### src/rtl/trig_sched_pkg.sv
// ---------------------------------------------------------------------------
// trig_sched_pkg
//   Shared definitions for the trigger command scheduler.
//   - state_e   : FSM state encoding (IDLE / ISSUE / GAP). The fourth code is
//                 unused and recovers to IDLE.
//   - wrap_inc  : modulo-n increment used to advance the round-robin pointer.
// ---------------------------------------------------------------------------
package trig_sched_pkg;

    typedef enum logic [1:0] {
        S_IDLE  = 2'd0,
        S_ISSUE = 2'd1,
        S_GAP   = 2'd2
    } state_e;

    // Increment idx, wrapping from n-1 back to 0.
    function automatic int wrap_inc(input int idx, input int n);
        return (idx >= n - 1) ? 0 : idx + 1;
    endfunction

endpackage

### src/rtl/trig_cmd_scheduler_rr_arbiter.sv
// ---------------------------------------------------------------------------
// rr_arbiter
//   Combinational round-robin selector.
//   Ports:
//     req     in  N    request vector
//     ptr     in  IDW  index that has highest priority this round
//     gnt_id  out IDW  first set request at or above ptr, wrapping to 0
//     gnt_any out 1    at least one request is set
// ---------------------------------------------------------------------------
module rr_arbiter #(
    parameter int N   = 4,
    parameter int IDW = 2
) (
    input  logic [N-1:0]   req,
    input  logic [IDW-1:0] ptr,
    output logic [IDW-1:0] gnt_id,
    output logic           gnt_any
);

    // hi_mask marks positions ptr..N-1. Requests in that window win first;
    // if the window is empty the search wraps and the lowest request wins.
    logic [N-1:0] hi_mask;
    logic [N-1:0] req_hi;
    logic [N-1:0] search;

    genvar gi;
    generate
        for (gi = 0; gi < N; gi++) begin : g_mask
            assign hi_mask[gi] = (IDW'(gi) >= ptr);
        end
    endgenerate

    assign req_hi  = req & hi_mask;
    assign search  = (|req_hi) ? req_hi : req;
    assign gnt_any = |req;

    // Lowest set bit of the selected window; scan from the top so the
    // lowest index is assigned last.
    always_comb begin
        gnt_id = '0;
        for (int k = N - 1; k >= 0; k--) begin
            if (search[k]) begin
                gnt_id = IDW'(k);
            end
        end
    end

endmodule

### src/rtl/trig_cmd_scheduler.sv
// ---------------------------------------------------------------------------
// trig_cmd_scheduler
//   Latches one-cycle trigger pulses as pending requests and hands them one
//   at a time to a shared command consumer over valid/ready, choosing among
//   simultaneous requests round-robin. After each accepted command a quiet
//   gap of GAP cycles is enforced before the next command may issue.
//   Ports:
//     clk        in   1    system clock, rising edge
//     rst        in   1    asynchronous active-low reset
//     btn_trig   in   N    single-cycle trigger pulses, one per requester
//     cmd_ready  in   1    consumer accepts when cmd_valid && cmd_ready
//     cmd_valid  out  1    command presented
//     cmd_id     out  IDW  requester being served
//     overrun    out  N    1-cycle pulse: trigger lost, bit already pending
//     busy       out  1    FSM not idle or any request pending
//   All outputs come straight from flops.
// ---------------------------------------------------------------------------
module trig_cmd_scheduler
    import trig_sched_pkg::*;
#(
    parameter int N   = 4,
    parameter int IDW = 2,
    parameter int GAP = 1000,
    parameter int GW  = 16
) (
    input  logic           clk,
    input  logic           rst,
    input  logic [N-1:0]   btn_trig,
    input  logic           cmd_ready,
    output logic           cmd_valid,
    output logic [IDW-1:0] cmd_id,
    output logic [N-1:0]   overrun,
    output logic           busy
);

    state_e         state_q,     state_d;
    logic [N-1:0]   pending_q,   pending_d;
    logic [N-1:0]   overrun_q,   overrun_d;
    logic           cmd_valid_q, cmd_valid_d;
    logic [IDW-1:0] cmd_id_q,    cmd_id_d;
    logic [IDW-1:0] ptr_q,       ptr_d;
    logic [GW-1:0]  cnt_q,       cnt_d;
    logic           busy_q,      busy_d;

    logic           handshake;
    logic [N-1:0]   clr;
    logic [IDW-1:0] gnt_id;
    logic           gnt_any;

    assign handshake = cmd_valid_q & cmd_ready;

    // One-hot clear for the requester whose command is accepted this cycle.
    genvar gi;
    generate
        for (gi = 0; gi < N; gi++) begin : g_clr
            assign clr[gi] = handshake && (cmd_id_q == IDW'(gi));
        end
    endgenerate

    // A new trigger beats the clear of the same bit, so a pulse landing on
    // the handshake cycle is kept as a fresh request. A trigger on a bit
    // that stays pending is reported as lost.
    assign pending_d = btn_trig | (pending_q & ~clr);
    assign overrun_d = btn_trig & pending_q & ~clr;

    rr_arbiter #(
        .N   (N),
        .IDW (IDW)
    ) u_arb (
        .req     (pending_q),
        .ptr     (ptr_q),
        .gnt_id  (gnt_id),
        .gnt_any (gnt_any)
    );

    always_comb begin
        state_d     = state_q;
        cmd_valid_d = cmd_valid_q;
        cmd_id_d    = cmd_id_q;
        ptr_d       = ptr_q;
        cnt_d       = cnt_q;

        case (state_q)
            S_IDLE: begin
                if (gnt_any) begin
                    cmd_id_d    = gnt_id;
                    cmd_valid_d = 1'b1;
                    state_d     = S_ISSUE;
                end
            end
            S_ISSUE: begin
                // cmd_id is frozen here; only the handshake moves us on.
                if (handshake) begin
                    cmd_valid_d = 1'b0;
                    ptr_d       = IDW'(wrap_inc(int'(cmd_id_q), N));
                    if (GAP == 0) begin
                        state_d = S_IDLE;
                    end else begin
                        state_d = S_GAP;
                        cnt_d   = GW'(GAP - 1);
                    end
                end
            end
            S_GAP: begin
                if (cnt_q == '0) begin
                    state_d = S_IDLE;
                end else begin
                    cnt_d = cnt_q - 1'b1;
                end
            end
            default: begin
                state_d     = S_IDLE;
                cmd_valid_d = 1'b0;
            end
        endcase

        // Registered busy reflects the state and pending set we move into.
        busy_d = (state_d != S_IDLE) || (|pending_d);
    end

    always_ff @(posedge clk or negedge rst) begin
        if (!rst) begin
            state_q     <= S_IDLE;
            pending_q   <= '0;
            overrun_q   <= '0;
            cmd_valid_q <= 1'b0;
            cmd_id_q    <= '0;
            ptr_q       <= '0;
            cnt_q       <= '0;
            busy_q      <= 1'b0;
        end else begin
            state_q     <= state_d;
            pending_q   <= pending_d;
            overrun_q   <= overrun_d;
            cmd_valid_q <= cmd_valid_d;
            cmd_id_q    <= cmd_id_d;
            ptr_q       <= ptr_d;
            cnt_q       <= cnt_d;
            busy_q      <= busy_d;
        end
    end

    assign cmd_valid = cmd_valid_q;
    assign cmd_id    = cmd_id_q;
    assign overrun   = overrun_q;
    assign busy      = busy_q;

endmodule
### config.mk
export PLATFORM = asap7
export DESIGN_NAME = trig_cmd_scheduler
export DESIGN_NICKNAME = d
export VERILOG_FILES = /design/src/rtl/trig_sched_pkg.sv /design/src/rtl/trig_cmd_scheduler_rr_arbiter.sv /design/src/rtl/trig_cmd_scheduler.sv
export SDC_FILE = /design/constraint.sdc
export NUM_CORES = 1
export LEC_CHECK = 0
export BUFFER_PORTS_ARGS = -buffer_cell BUFx4_ASAP7_75t_R
export CAP_MARGIN = 25
export CORE_MARGIN = 1.2
export CORE_UTILIZATION = 40
export CORNER = TC
export DETAILED_ROUTE_END_ITERATION = 6
export SKIP_CTS_REPAIR_TIMING = 1
export SYNTH_ARGS = -nofsm -noshare
export SYNTH_HDL_FRONTEND = slang
export SYNTH_HIERARCHICAL = 1
export SYNTH_MINIMUM_KEEP_SIZE = 0
export SYNTH_SLANG_ARGS = --single-unit
### constraint.sdc
# times in ps, capacitances in fF
create_clock -name clk -period 310 [get_ports clk]
set_clock_uncertainty 10 [all_clocks]
set_input_delay 93 -clock clk [delete_from_list [all_inputs] [get_ports clk]]
set_output_delay 93 -clock clk [all_outputs]
set_load 2 [all_outputs]
# After elaboration in Yosys (flattened, before gate mapping)
# Index checks and enable logic that the tools add are counted.
[totals]
out_inout_bits = 8
regBits = 32
in_bits = 7
wordCells = 63
[classes]
n_reduce_logical = 17
n_mux = 16
n_eq_ne = 8
n_lt_le_gt_ge = 4
add_sub_neg = 2
n_bitwise = 8
[op_table]
columns = ["operator", "n"]
rows = [
  ["$mux 16", 2],
  ["$pmux 16 s2", 1],
  ["$and 4x4->4", 4],
  ["$logic_not 16->1", 1],
  ["$mux 2", 8],
  ["$sub 16x1->16 const B", 1],
  ["$reduce_or 4->1", 3],
  ["$eq 2x2->1 const B", 3],
  ["$ne 2x2->1 const B", 3],
  ["$pmux 2 s3", 1],
  ["$reduce_and 3->1", 2],
  ["$eq 2x1->1 const B", 2],
  ["$ge 1x2->1 const A", 2],
  ["$logic_and 1x1->1", 4],
  ["$logic_not 2->1", 2],
  ["$mux 4", 1],
  ["$not 4->4", 1],
  ["$or 4x4->4", 1],
  ["$reduce_and 2->1", 2],
  ["$reduce_bool 2->1", 2],
  ["$pmux 1 s3", 1],
  ["$add 2x1->2 const B", 1],
  ["$ge 2x2->1 const A", 1],
  ["$ge 2x2->1 const B", 1],
  ["4 further kinds", 5],
]

# Longest topological paths before layout
# Gate-level depths: netlist (run 1).
[depth]
word_depth = 8
mapped_depth = 7

# Modules after synthesis
# Netlist (run 1), hierarchy kept.
[modules_own_cells]
columns = ["module", "instances", "area_per_inst_um2", "seq_area_each_um2", "cells_each"]
rows = [
  ["trig_cmd_scheduler", 1, 23.838, 12.131, 157],
  ["rr_arbiter", 1, 1.385, 0.000, 15],
]

# Least setup slack after synthesis (run 1)
# OpenSTA, ideal clock, no wires.
[synth_timing]
path_kind = "flip-flop to flip-flop"
start = "register cnt_q[1]"
end = "register cnt_q[12]"
path_stages_with_launch = 6
path_buffers = 0
t_arrival_ps = 268.2
slack_ps = 23.9
cell_sequence = "DFFASRHQNx1 > AND4x2 > AND5x2 > AND4x2 > XNOR2x2 > AND2x4"
[synth_via]
elab_chain_cells = 3
elab_cells_between_ends = 6
classes_between = "add/sub: 1; eq/ne: 1; mux: 2; reduce/logical: 2"
[synth_rtl]
columns = ["element", "line_no", "text"]
rows = [
  ["from (decl)", "trig_cmd_scheduler.sv:42", "logic [GW-1:0] cnt_q, cnt_d;"],
  ["from (signal assigned)", "trig_cmd_scheduler.sv:138", "cnt_q <= cnt_d;"],
  ["$sub 16x1->16 / $logic_not 16->1 (equally long branches)", "trig_cmd_scheduler.sv:108, trig_cmd_scheduler.sv:105", ""],
  ["$mux 16 / $ne 2x2->1 (equally long branches)", "-", ""],
  ["$pmux 16 s2 / $reduce_and 3->1 (equally long branches)", "-", ""],
]
# Parallel ways exist; a longest one is shown, timed or not. The select of a mux whose other input is x is not followed.
# A chain may end at the register's enable or synchronous reset.

# Worst setup path after layout (run 1)
[layout_timing]
start = "register cmd_valid_q, in the netlist cmd_valid"
end = "output port cmd_valid"
[layout_lines]
columns = ["element", "line_no", "text"]
rows = [
  ["from (decl)", "trig_cmd_scheduler.sv:39", "logic cmd_valid_q, cmd_valid_d;"],
  ["from (signal assigned)", "trig_cmd_scheduler.sv:135", "cmd_valid_q <= cmd_valid_d;"],
  ["to (decl)", "trig_cmd_scheduler.sv:30", "output logic cmd_valid,"],
]
# No word-level cell between the ends.

==> summary.txt, run 1 <==
Drt
  – M4 WL post-DR: a little under 30 um
  – WL M2: ~190 um
  – Drt total wl: 458 um
  – Drc violations: 0
  – Iter 0 DRT Violations: 11
  – Via density: a little over 6
  – Uppermost layer routed: M5
  – M3 WL: 229 um
  – Avg WL per Cell: approximately 1.6 um
  – DRT antenna net count: 0
  – DR pass1 iterations: 4
  – Vias: approximately 1.8k

Power
  – Power Total: 180.0 uW
  – Leakage: ~25 nW
  – PwrDens: ~6000 nW/um2
  – Maximum vdd drop: 1638 uV

Floorplanning
  – Row count: 28
  – Initial Utilization: 0.4232
  – Core ar.: between 50 and 60 um2
  – Num ports: 15
  – Die W: 10.34 um
  – Die area: around 110 um2
  – Die H: 10.34 um

Timing
  – Worst setup margin: 9.168 ps
  – Final Max Tran Viols: 0
  – Period minus WS final: between 300 and 400 ps
  – Highest Clock Rate: around 3.3 GHz
  – Final period util: 0.9704
  – Slew headroom: 0.7043
  – Worst slew pin tran: ~95 ps
  – Total Neg Setup Slack: 0 ps
  – RSZ-0062 raised after global routing: false
  – Hold Vio Cnt, Final: 0
  – Setup-failing EPs final: 0

Run status
  – Outcome: completed

Final layout
  – Fillcell total: 315
  – Layout Cells excl Fill: ~280
  – Layout area overhead: 21.27%
  – Diode count: 0
  – Fin util: 0.5132
  – Post-layout nets: 234
  – Layout cell share with drive strength beyond 1: 0.2851

Placed design
  – Post-DP HPWL: 348 um
  – Post-Place Setup Slack: ~13 ps
  – Placed Cells incl. Taps: ~280
  – Final Wtd Congestion: ~0.54
  – # port buffers: 14

Worst setup path
  – Worst setup path category: flop to output pin
  – Worst endpoint required time: about 210 ps
  – Worst setup path end: cmd_valid
  – CP startpoint kind: flop
  – R2r setup slk: 18 ps
  – Crit path DAT: approximately 200 ps
  – CP startpoint: cmd_valid
  – Critical Path Sink Type: output pin
  – Worst-case reg-to-reg path depth: 5
  – Crit Path Max Fanout: 6
  – Critical R2R Capture: cnt_q[12]
  – Reg-to-reg startpoint: cnt_q[2]

Clocking
  – CTS tree: built
  – Longest Clk Path Bufs: 2
  – Latest clock arrival within the worst-skew pair: between 50 and 60 ps
  – CTS Buf Count: 5
  – Root buf cell: BUFx2
  – Clk sinks: 32
  – CTS HTree Levels: 2
  – Clk slew on worst S/H paths: 34 ps

Global routing
  – First-pass GRT wire length: about 770 um
  – Pin count of the biggest net entering global routing: 33
  – Vias in the first global route: roughly 1.6k
  – GRT Resource Usage Total: 0.05499
  – GRT overflow: 0

Logic synthesis
  – Mapped Cells: 172
  – Synth top area cells: DFFASRHQNx1 48%, AND3x1 5.2%, INVx1 5.2%
  – Synth Register Bits: 32
  – Synth area leader: DFFASRHQNx1
  – FFs w/ async S/R, synth: 1.000
  – Mean post-synth cell area: roughly 0.15 um2
  – Top cell type's share of synthesized area: 0.4809
  – Post-Syn Area: ~25 um2
  – Post-synthesis sequential area ratio: 0.4809
  – Synth warn: 33
  – Top_reg_cell synth: DFFASRHQNx1
  – Most common cell in the netlist: DFFASRHQNx1
  – Top cells by count, synth: 32 x DFFASRHQNx1, 30 x INVx1, 15 x AND3x1
  – Synth cell types: 32

Job
  – Max cap viols: 0

Min path
  – HP Class: input port to asynchronous set/reset pin
-- layout by cell type, fill, tap and decap left out --
cell type     n
NAND2x1       5
AND5x2        2
DFFASRHQNx1  32
XOR2x2        1
OA221x2       1
OR2x2         4
INVx2         1
BUFx2         5
OR4x1         5
OR3x1         7
AND2x2        6
OA22x2        1
OA21x2        9
BUFx4        14
TIEHIx1      32
AND2x4        1
AO21x2        3
NOR2x1        4
AOI21x1       5
OAI21x1       3
OR4x2         1
AOI211x1      4
AND4x2        4
AND4x1        5
XNOR2x2       1
AO21x1       13
AOI22x1       2
AND3x1       15
BUFx3         6
OA211x2       1
INVx3         1
BUFx8         2
NOR2x2        1
OAI22x1       1
INVx1        30
-- worst max-delay path, stage by stage (launching register included) --
cell,delay (ps)
DFFASRHQNx1,82
INVx1,31
BUFx4,34
-- stage by stage --
step,area [um2],hold WS [ps]
global placement,29.80,56.96
finish,30.59,37.82
CTS,30.59,39.26
global route,30.59,37.41
floorplan,26.58,53.23
detailed placement,29.80,56.76
-- cell families after synthesis --
| logic type | Yosys count | synth area share |
|---|---|---|
| AND/OR/NAND/NOR | 60 | 0.2405 |
| AO/OA/AOI/OAI | 43 | 0.1954 |
| buffers and inverters | 34 | 0.06879 |
| flip-flops | 32 | 0.4809 |
| XOR/XNOR | 2 | 0.01272 |
| other | 1 | 0.001734 |
-- power by group --
group          switching (mW)  internal, mW  total (mW)
combinational         0.00716       0.00358      0.0108
clock                  0.0434        0.0392      0.0826
sequential           0.000220        0.0864      0.0866
total                  0.0508         0.129       0.180
-- how the worst min path moves through the flow --
stage	start	slack, ps	end	cells after the start
3_5_place_dp	cnt_q[10]	57	cnt_q[10]	1
5_1_grt	rst	37	overrun[3]	1
2_1_floorplan	cnt_q[10]	53	cnt_q[10]	1
6_report	rst	38	overrun[3]	1
4_1_cts	rst	39	overrun[3]	1
3_3_place_gp	cnt_q[10]	57	cnt_q[10]	1
-- sequential cells by signal, indices dropped and copies added (netlist names) --
signal and count:
cmd_id 2, state_q 2, ptr_q 2, cnt_q 16, overrun 4, pending_q 4
busy 1, cmd_valid 1
-- metal layers --
metal  global-route usage  vias up
M5                0.01426        0
M7                      0        -
M1                      -      670
M3                 0.1122       72
M4                0.01749       15
M2                 0.1226     1004
M6                      0        0
-- area by class of cell --
cell class,instances,area (um2),share of cell area
sequential,32,12.13,0.3966
tap,56,1.633,0.05338
clock inverter,1,0.07290,0.002383
clock buffer,7,0.7144,0.02336
timing repair buffer,20,1.954,0.06387
inverter,31,1.371,0.04480
tie,32,1.400,0.04576
multi-input combinational,105,11.31,0.3699
Note: power is estimated with default switching activity, not from simulation.
==> inputs of run 2 (changes only) <==
CORE_ASPECT_RATIO = 0.8   (was not set)
==> run 2 against run 1 <==
Clock power down 0.7%. Critical path depth did not move. Hold slack better by 0.49 ps. Die area is 0.23% higher. Register-to-register slack is essentially flat. Routed wire length up 0.66%. Setup slack improved by 4.3 ps. Flip-flop and latch count unchanged. Maximum frequency rose by 1.4%.
==> summary.txt, run 2 (synthesized netlist as in run 1, its figures left out) <==
Drt
  – WL M2: 197 um (+4.2%)
  – M4 WL post-DR: 40 um (+38%)
  – DR pass1 iterations: 2 (-2)
  – Iter 0 DRT Violations: 66 (+55)
  – Drc violations: 0 (unchanged)
  – Vias: 1818 (+3.2%)
  – Drt total wl: 461 um (+0.66%)
  – DRT antenna net count: 0 (unchanged)
  – Via density: 6.493 (+4.7%)
  – Avg WL per Cell: 1.646 um (+2.1%)
  – M3 WL: 210 um (-8.3%)

Timing
  – RSZ-0062 raised after global routing: false
  – Slew headroom: 0.7027 (-0.001607)
  – Final period util: 0.9566 (-0.01383)
  – Period minus WS final: 296.5 ps (-4.288 ps)
  – Hold Vio Cnt, Final: 0 (unchanged)
  – Worst slew pin tran: 95.13 ps (+0.5145 ps)
  – Total Neg Setup Slack: 0 ps (unchanged)
  – Highest Clock Rate: 3.372 GHz (+1.4%)
  – Final Max Tran Viols: 0 (unchanged)
  – Setup-failing EPs final: 0 (unchanged)

Final layout
  – Max reg flops: 16 (unchanged)
  – Diode count: 0 (unchanged)
  – Layout area overhead: 21.27% (unchanged)
  – Layout cell share with drive strength beyond 1: 0.2913 (+0.006217)
  – Fillcell total: 313 (-0.63%)
  – Most frequent cells in the layout: 32 x DFFASRHQNx1, 32 x TIEHIx1, 30 x INVx1
  – Post-layout nets: 236 (+0.85%)
  – Largest register by flop count: cnt_q

Floorplanning
  – Core ar.: 59.41 um2 (-0.32%)
  – Num ports: 15 (unchanged)
  – Die H: 9.502 um (-8.1%)
  – Row count: 25 (-11%)
  – Die area: 107.2 um2 (+0.23%)
  – Die W: 11.28 um (+9.1%)
  – Initial Utilization: 0.4245 (+0.001353)

Worst setup path
  – Critical-path cell list: INVx1 -> BUFx4
  – Critical path's slowest cell: DFFASRHQNx1
  – Worst endpoint required time: 207 ps (about the same)
  – CP startpoint kind: flop
  – Crit Path Max Fanout: 7 (+1)
  – Crit path DAT: 194 ps (-4 ps)
  – Critical Path Sink Type: output pin
  – CP peak stage delay: 89 ps (+7 ps)
  – Buf+Inv Stages, Crit Path: 2 (unchanged)
  – CP delay by family, top: flip-flops
  – Worst setup path category: flop to output pin

Placed design
  – Final Wtd Congestion: 0.5660 (+5.4%)
  – # port buffers: 14 (unchanged)
  – Post-DP HPWL: 343.1 um (-1.4%)

Global routing
  – GRT overflow: 0 (unchanged)
  – GRT Resource Usage Total: 0.05806 (+0.003069)
  – Vias in the first global route: 1622 (-1.6%)
  – First-pass GRT wire length: 780 um (+1.7%)
  – Pin count of the biggest net entering global routing: 33 (unchanged)

Clocking
  – CTS Buf Count: 5 (unchanged)
  – Clk sinks: 32 (unchanged)
  – Root buf cell: BUFx2
  – Latest clock arrival within the worst-skew pair: 52 ps (about the same)
  – Clk slew on worst S/H paths: 31 ps (-3 ps)
  – Longest Clk Path Bufs: 2 (unchanged)
  – CTS HTree Levels: 2 (unchanged)
  – CTS tree: built

Power
  – Maximum vdd drop: 1272 uV (-22%)
  – PwrDens: 5867 nW/um2 (-0.31%)
  – Leakage: 25.83 nW (+1.6%)
  – Power Total: 179.5 uW (-0.31%)

Min path
  – HP Class: input port to asynchronous set/reset pin

Run status
  – Outcome: completed

Job
  – Max cap viols: 0 (unchanged)
## run 2: cell types whose count changed in the layout (fill, tap and decap cells not counted), sizes merged
cell | before | now
BUF | 27 | 29
## run 2: area by class of cell
cell class | instances | area (um2) | share of cell area
sequential | 32 | 12.13 | 0.3966
multi-input combinational | 105 | 11.31 | 0.3699
timing repair buffer | 22 | 2.129 | 0.06959
tap | 50 | 1.458 | 0.04766
tie | 32 | 1.400 | 0.04576
inverter | 31 | 1.371 | 0.04480
clock buffer | 7 | 0.7144 | 0.02336
clock inverter | 1 | 0.07290 | 0.002383
## run 2: routing by layer
| metal | GRT usage | share of wire |
|---|---|---|
| M7 | 0 | 0 |
| M6 | 0 | 0 |
| M5 | 0.01792 | 0.028 |
| M4 | 0.02354 | 0.087 |
| M3 | 0.1025 | 0.46 |
| M2 | 0.1408 | 0.43 |
## run 2: report_power, final
part,total [mW],leakage (nW),switching (mW),internal (mW)
clock,0.0820,0.895,0.0428,0.0392
combinational,0.0108,19.3,0.00719,0.00358
sequential,0.0867,5.60,0.000210,0.0864
total,0.179,25.8,0.0502,0.129
## run 2: final timing paths
kind                                  start          to  slack (ps)  cells after the start
worst max-delay path              cmd_id[0]   cmd_id[0]          13                      2
worst max register to register     cnt_q[2]   cnt_q[12]          17                      5
worst min register to register    cnt_q[15]   cnt_q[15]          55                      2
max in group asynchronous               rst   cnt_q[11]         225                      1
worst min-delay path                    rst   cmd_id[0]          38                      1
min in group clk                btn_trig[0]  overrun[0]          48                      2
## run 2: through the flow
stage / util / instances / setup slack, ps / area (um2) / hold slack, ps
floorplan: - / 203 / 23.86 / 26.58 / 53.23
global placement: 0.4987 / 270 / 18.45 / 29.63 / 56.14
detailed placement: 0.4987 / 270 / 16.99 / 29.63 / 57.81
CTS: 0.5119 / 278 / 7.654 / 30.41 / 38.05
global route: 0.5148 / 280 / 3.857 / 30.59 / 35.22
finish: 0.5148 / 280 / 13.46 / 30.59 / 38.31
==> inputs of run 3 (changes only) <==
--- a/config.mk
+++ b/config.mk
@@ -8,5 +8,5 @@
 export BUFFER_PORTS_ARGS = -buffer_cell BUFx4_ASAP7_75t_R
 export CAP_MARGIN = 25
-export CORE_ASPECT_RATIO = 0.8
+export CORE_ASPECT_RATIO = 0.6
 export CORE_MARGIN = 1.2
 export CORE_UTILIZATION = 40
--- a/constraint.sdc
+++ b/constraint.sdc
@@ -4,3 +4,3 @@
 set_input_delay 93 -clock clk [delete_from_list [all_inputs] [get_ports clk]]
 set_output_delay 93 -clock clk [all_outputs]
-set_load 2 [all_outputs]
+set_load 0.5 [all_outputs]
==> run 3 against run 2 <==
Routed wire length rose by 0.87%. Total power fell by 5.3%. First-iteration DRC count fell by 33%. Combinational power fell by 6%. Largest cell class unchanged. Register-to-register slack barely moved. Highest routed layer unchanged. Largest power group unchanged. Setup slack got worse by 2.4 ps. Flip-flop and latch count did not move. Maximum frequency fell by 0.80%. Clock power fell by 11%. Via count fell by 3.9%. Hold slack got worse by 3.5 ps.
==> summary.txt, run 3 (synthesized netlist as in run 1, its figures left out) <==
Global routing
  – First-pass GRT wire length: 762 um (-2.3%)
  – Vias in the first global route: 1505 (-7.2%)
  – GRT overflow: 0 (unchanged)
  – GRT Resource Usage Total: 0.05490 (-0.003164)
  – Pin count of the biggest net entering global routing: 33 (unchanged)

Worst setup path
  – Worst endpoint required time: 207 ps (about the same)
  – Critical Path Sink Type: output pin
  – Worst setup path category: flop to output pin
  – CP startpoint kind: flop
  – Crit Path Max Fanout: 6 (-1)
  – Crit path DAT: 196 ps (+2 ps)

Timing
  – Setup-failing EPs final: 0 (unchanged)
  – RSZ-0062 raised after global routing: false
  – WHS: 34.76 ps (-3.548 ps)
  – Period minus WS final: 298.9 ps (+2.403 ps)
  – Hold Vio Cnt, Final: 0 (unchanged)
  – Slew headroom: 0.7098 (+0.007086)
  – Worst slew pin tran: 92.87 ps (-2.268 ps)
  – Total Neg Setup Slack: 0 ps (unchanged)
  – Final Max Tran Viols: 0 (unchanged)
  – Highest Clock Rate: 3.345 GHz (-0.80%)
  – Worst setup margin: 11.05 ps (-2.403 ps)
  – Final period util: 0.9643 (+0.007752)

Floorplanning
  – Core ar.: 60.62 um2 (+2.0%)
  – Row count: 22 (-12%)
  – Die W: 12.65 um (+12%)
  – Initial Utilization: 0.4161 (-0.008480)
  – Die H: 8.551 um (-10%)
  – Num ports: 15 (unchanged)
  – Die area: 108.2 um2 (+0.95%)

Drt
  – Vias: 1748 (-3.9%)
  – WL M2: 230 um (+17%)
  – DR pass1 iterations: 4 (+2)
  – Avg WL per Cell: 1.703 um (+3.5%)
  – M3 WL: 186 um (-11%)
  – M4 WL post-DR: 34 um (-15%)
  – Drc violations: 0 (unchanged)
  – Iter 0 DRT Violations: 44 (-33%)
  – DRT antenna net count: 0 (unchanged)
  – Drt total wl: 465 um (+0.87%)
  – Via density: 6.403 (-1.4%)

Final layout
  – Most frequent cells in the layout: 32 x DFFASRHQNx1, 32 x TIEHIx1, 30 x INVx1
  – Post-layout nets: 236 (unchanged)
  – Design area: 30.27 um2 (-1.0%)
  – Layout cell share with drive strength beyond 1: 0.2882 (-0.003095)
  – Largest register by flop count: cnt_q
  – Fillcell total: 302 (-3.5%)
  – Max reg flops: 16 (unchanged)
  – Layout Cells excl Fill: 273 (-2.5%)
  – Diode count: 0 (unchanged)
  – Fin util: 0.4993 (-0.01557)
  – Layout area overhead: 20.00%

Power
  – Reg power frac: 0.510 (+0.027)
  – Switching pwr: 46.85 uW (-6.7%)
  – Clock network fraction of design power: 0.429 (-0.028)
  – Power Total: 170.0 uW (-5.3%)
  – Maximum vdd drop: 2530 uV (+99%)
  – PwrDens: 5617 nW/um2 (-4.3%)
  – Leakage: 25.64 nW (-0.73%)
  – Switching share of power: 0.2755 (-0.004370)
  – Pint: 123.1 uW (-4.7%)
  – Combinational fraction of design power: 0.060 (about the same)

Clocking
  – CTS HTree Levels: 2 (unchanged)
  – Clk sinks: 32 (unchanged)
  – Longest Clk Path Bufs: 2 (unchanged)
  – Root buf cell: BUFx2
  – CTS tree: built
  – CTS Buf Count: 5 (unchanged)
  – Clk slew on worst S/H paths: 31 ps (about the same)
  – Latest clock arrival within the worst-skew pair: 51 ps (about the same)

Placed design
  – Post-DP HPWL: 358.5 um (+4.5%)
  – Final Wtd Congestion: 0.5615 (-0.80%)
  – # port buffers: 14 (unchanged)
  – Placed cell area: 29.63 um2 (unchanged)
  – Placed Cells incl. Taps: 266 (-1.5%)
  – Post-Place Setup Slack: 18.18 ps (+1.190 ps)

Min path
  – HP Class: input port to asynchronous set/reset pin

Run status
  – Outcome: completed

Job
  – Max cap viols: 0 (unchanged)
## run 3: cell types whose count changed in the layout (fill, tap and decap cells not counted), sizes merged
| cell | change |
|---|---|
| INV | -1 |
## run 3: final timing paths
check                       startpoint          to  slack [ps]  depth (start not counted)
min                                rst   cnt_q[11]          35                          1
max in group asynchronous          rst  state_q[1]         219                          1
min reg2reg                  cnt_q[15]   cnt_q[15]          56                          2
max reg2reg                   cnt_q[2]   cnt_q[12]          16                          5
min in group clk           btn_trig[0]  overrun[0]          52                          2
max                          cmd_valid   cmd_valid          11                          2
## run 3: final cells by class
class,instances,area (um2),share of cell area
Clock buffer,7,0.6415,0.02119
Inverter,31,1.371,0.04528
Multi-Input combinational cell,105,11.31,0.3738
Sequential cell,32,12.13,0.4008
Tap cell,44,1.283,0.04239
Tie cell,32,1.400,0.04624
Timing Repair Buffer,22,2.129,0.07033
## run 3: power groups by stage
stage	Sequential (mW)	Clock [mW]	Combinational, mW
after floorplan	0.0897	0	0.00398
after global placement	0.0897	0	0.0102
after detailed placement	0.0897	0	0.0102
after CTS	0.0868	0.0741	0.0102
after global routing	0.0867	0.0779	0.0111
final	0.0868	0.0730	0.0102
## run 3: worst max-delay path, cell delays in order, from the launching register on
cell	delay, ps
DFFASRHQNx1	81
INVx1	32
BUFx4	33
## run 3: routing by layer
layer | share of wire | up-vias | GRT usage
M4 | 0.073 | 18 | 0.01735
M2 | 0.49 | 962 | 0.1545
M5 | 0.028 | 0 | 0.01918
M3 | 0.40 | 95 | 0.08154
M7 | 0 | - | 0
M6 | 0 | 0 | 0
M1 | - | 673 | -
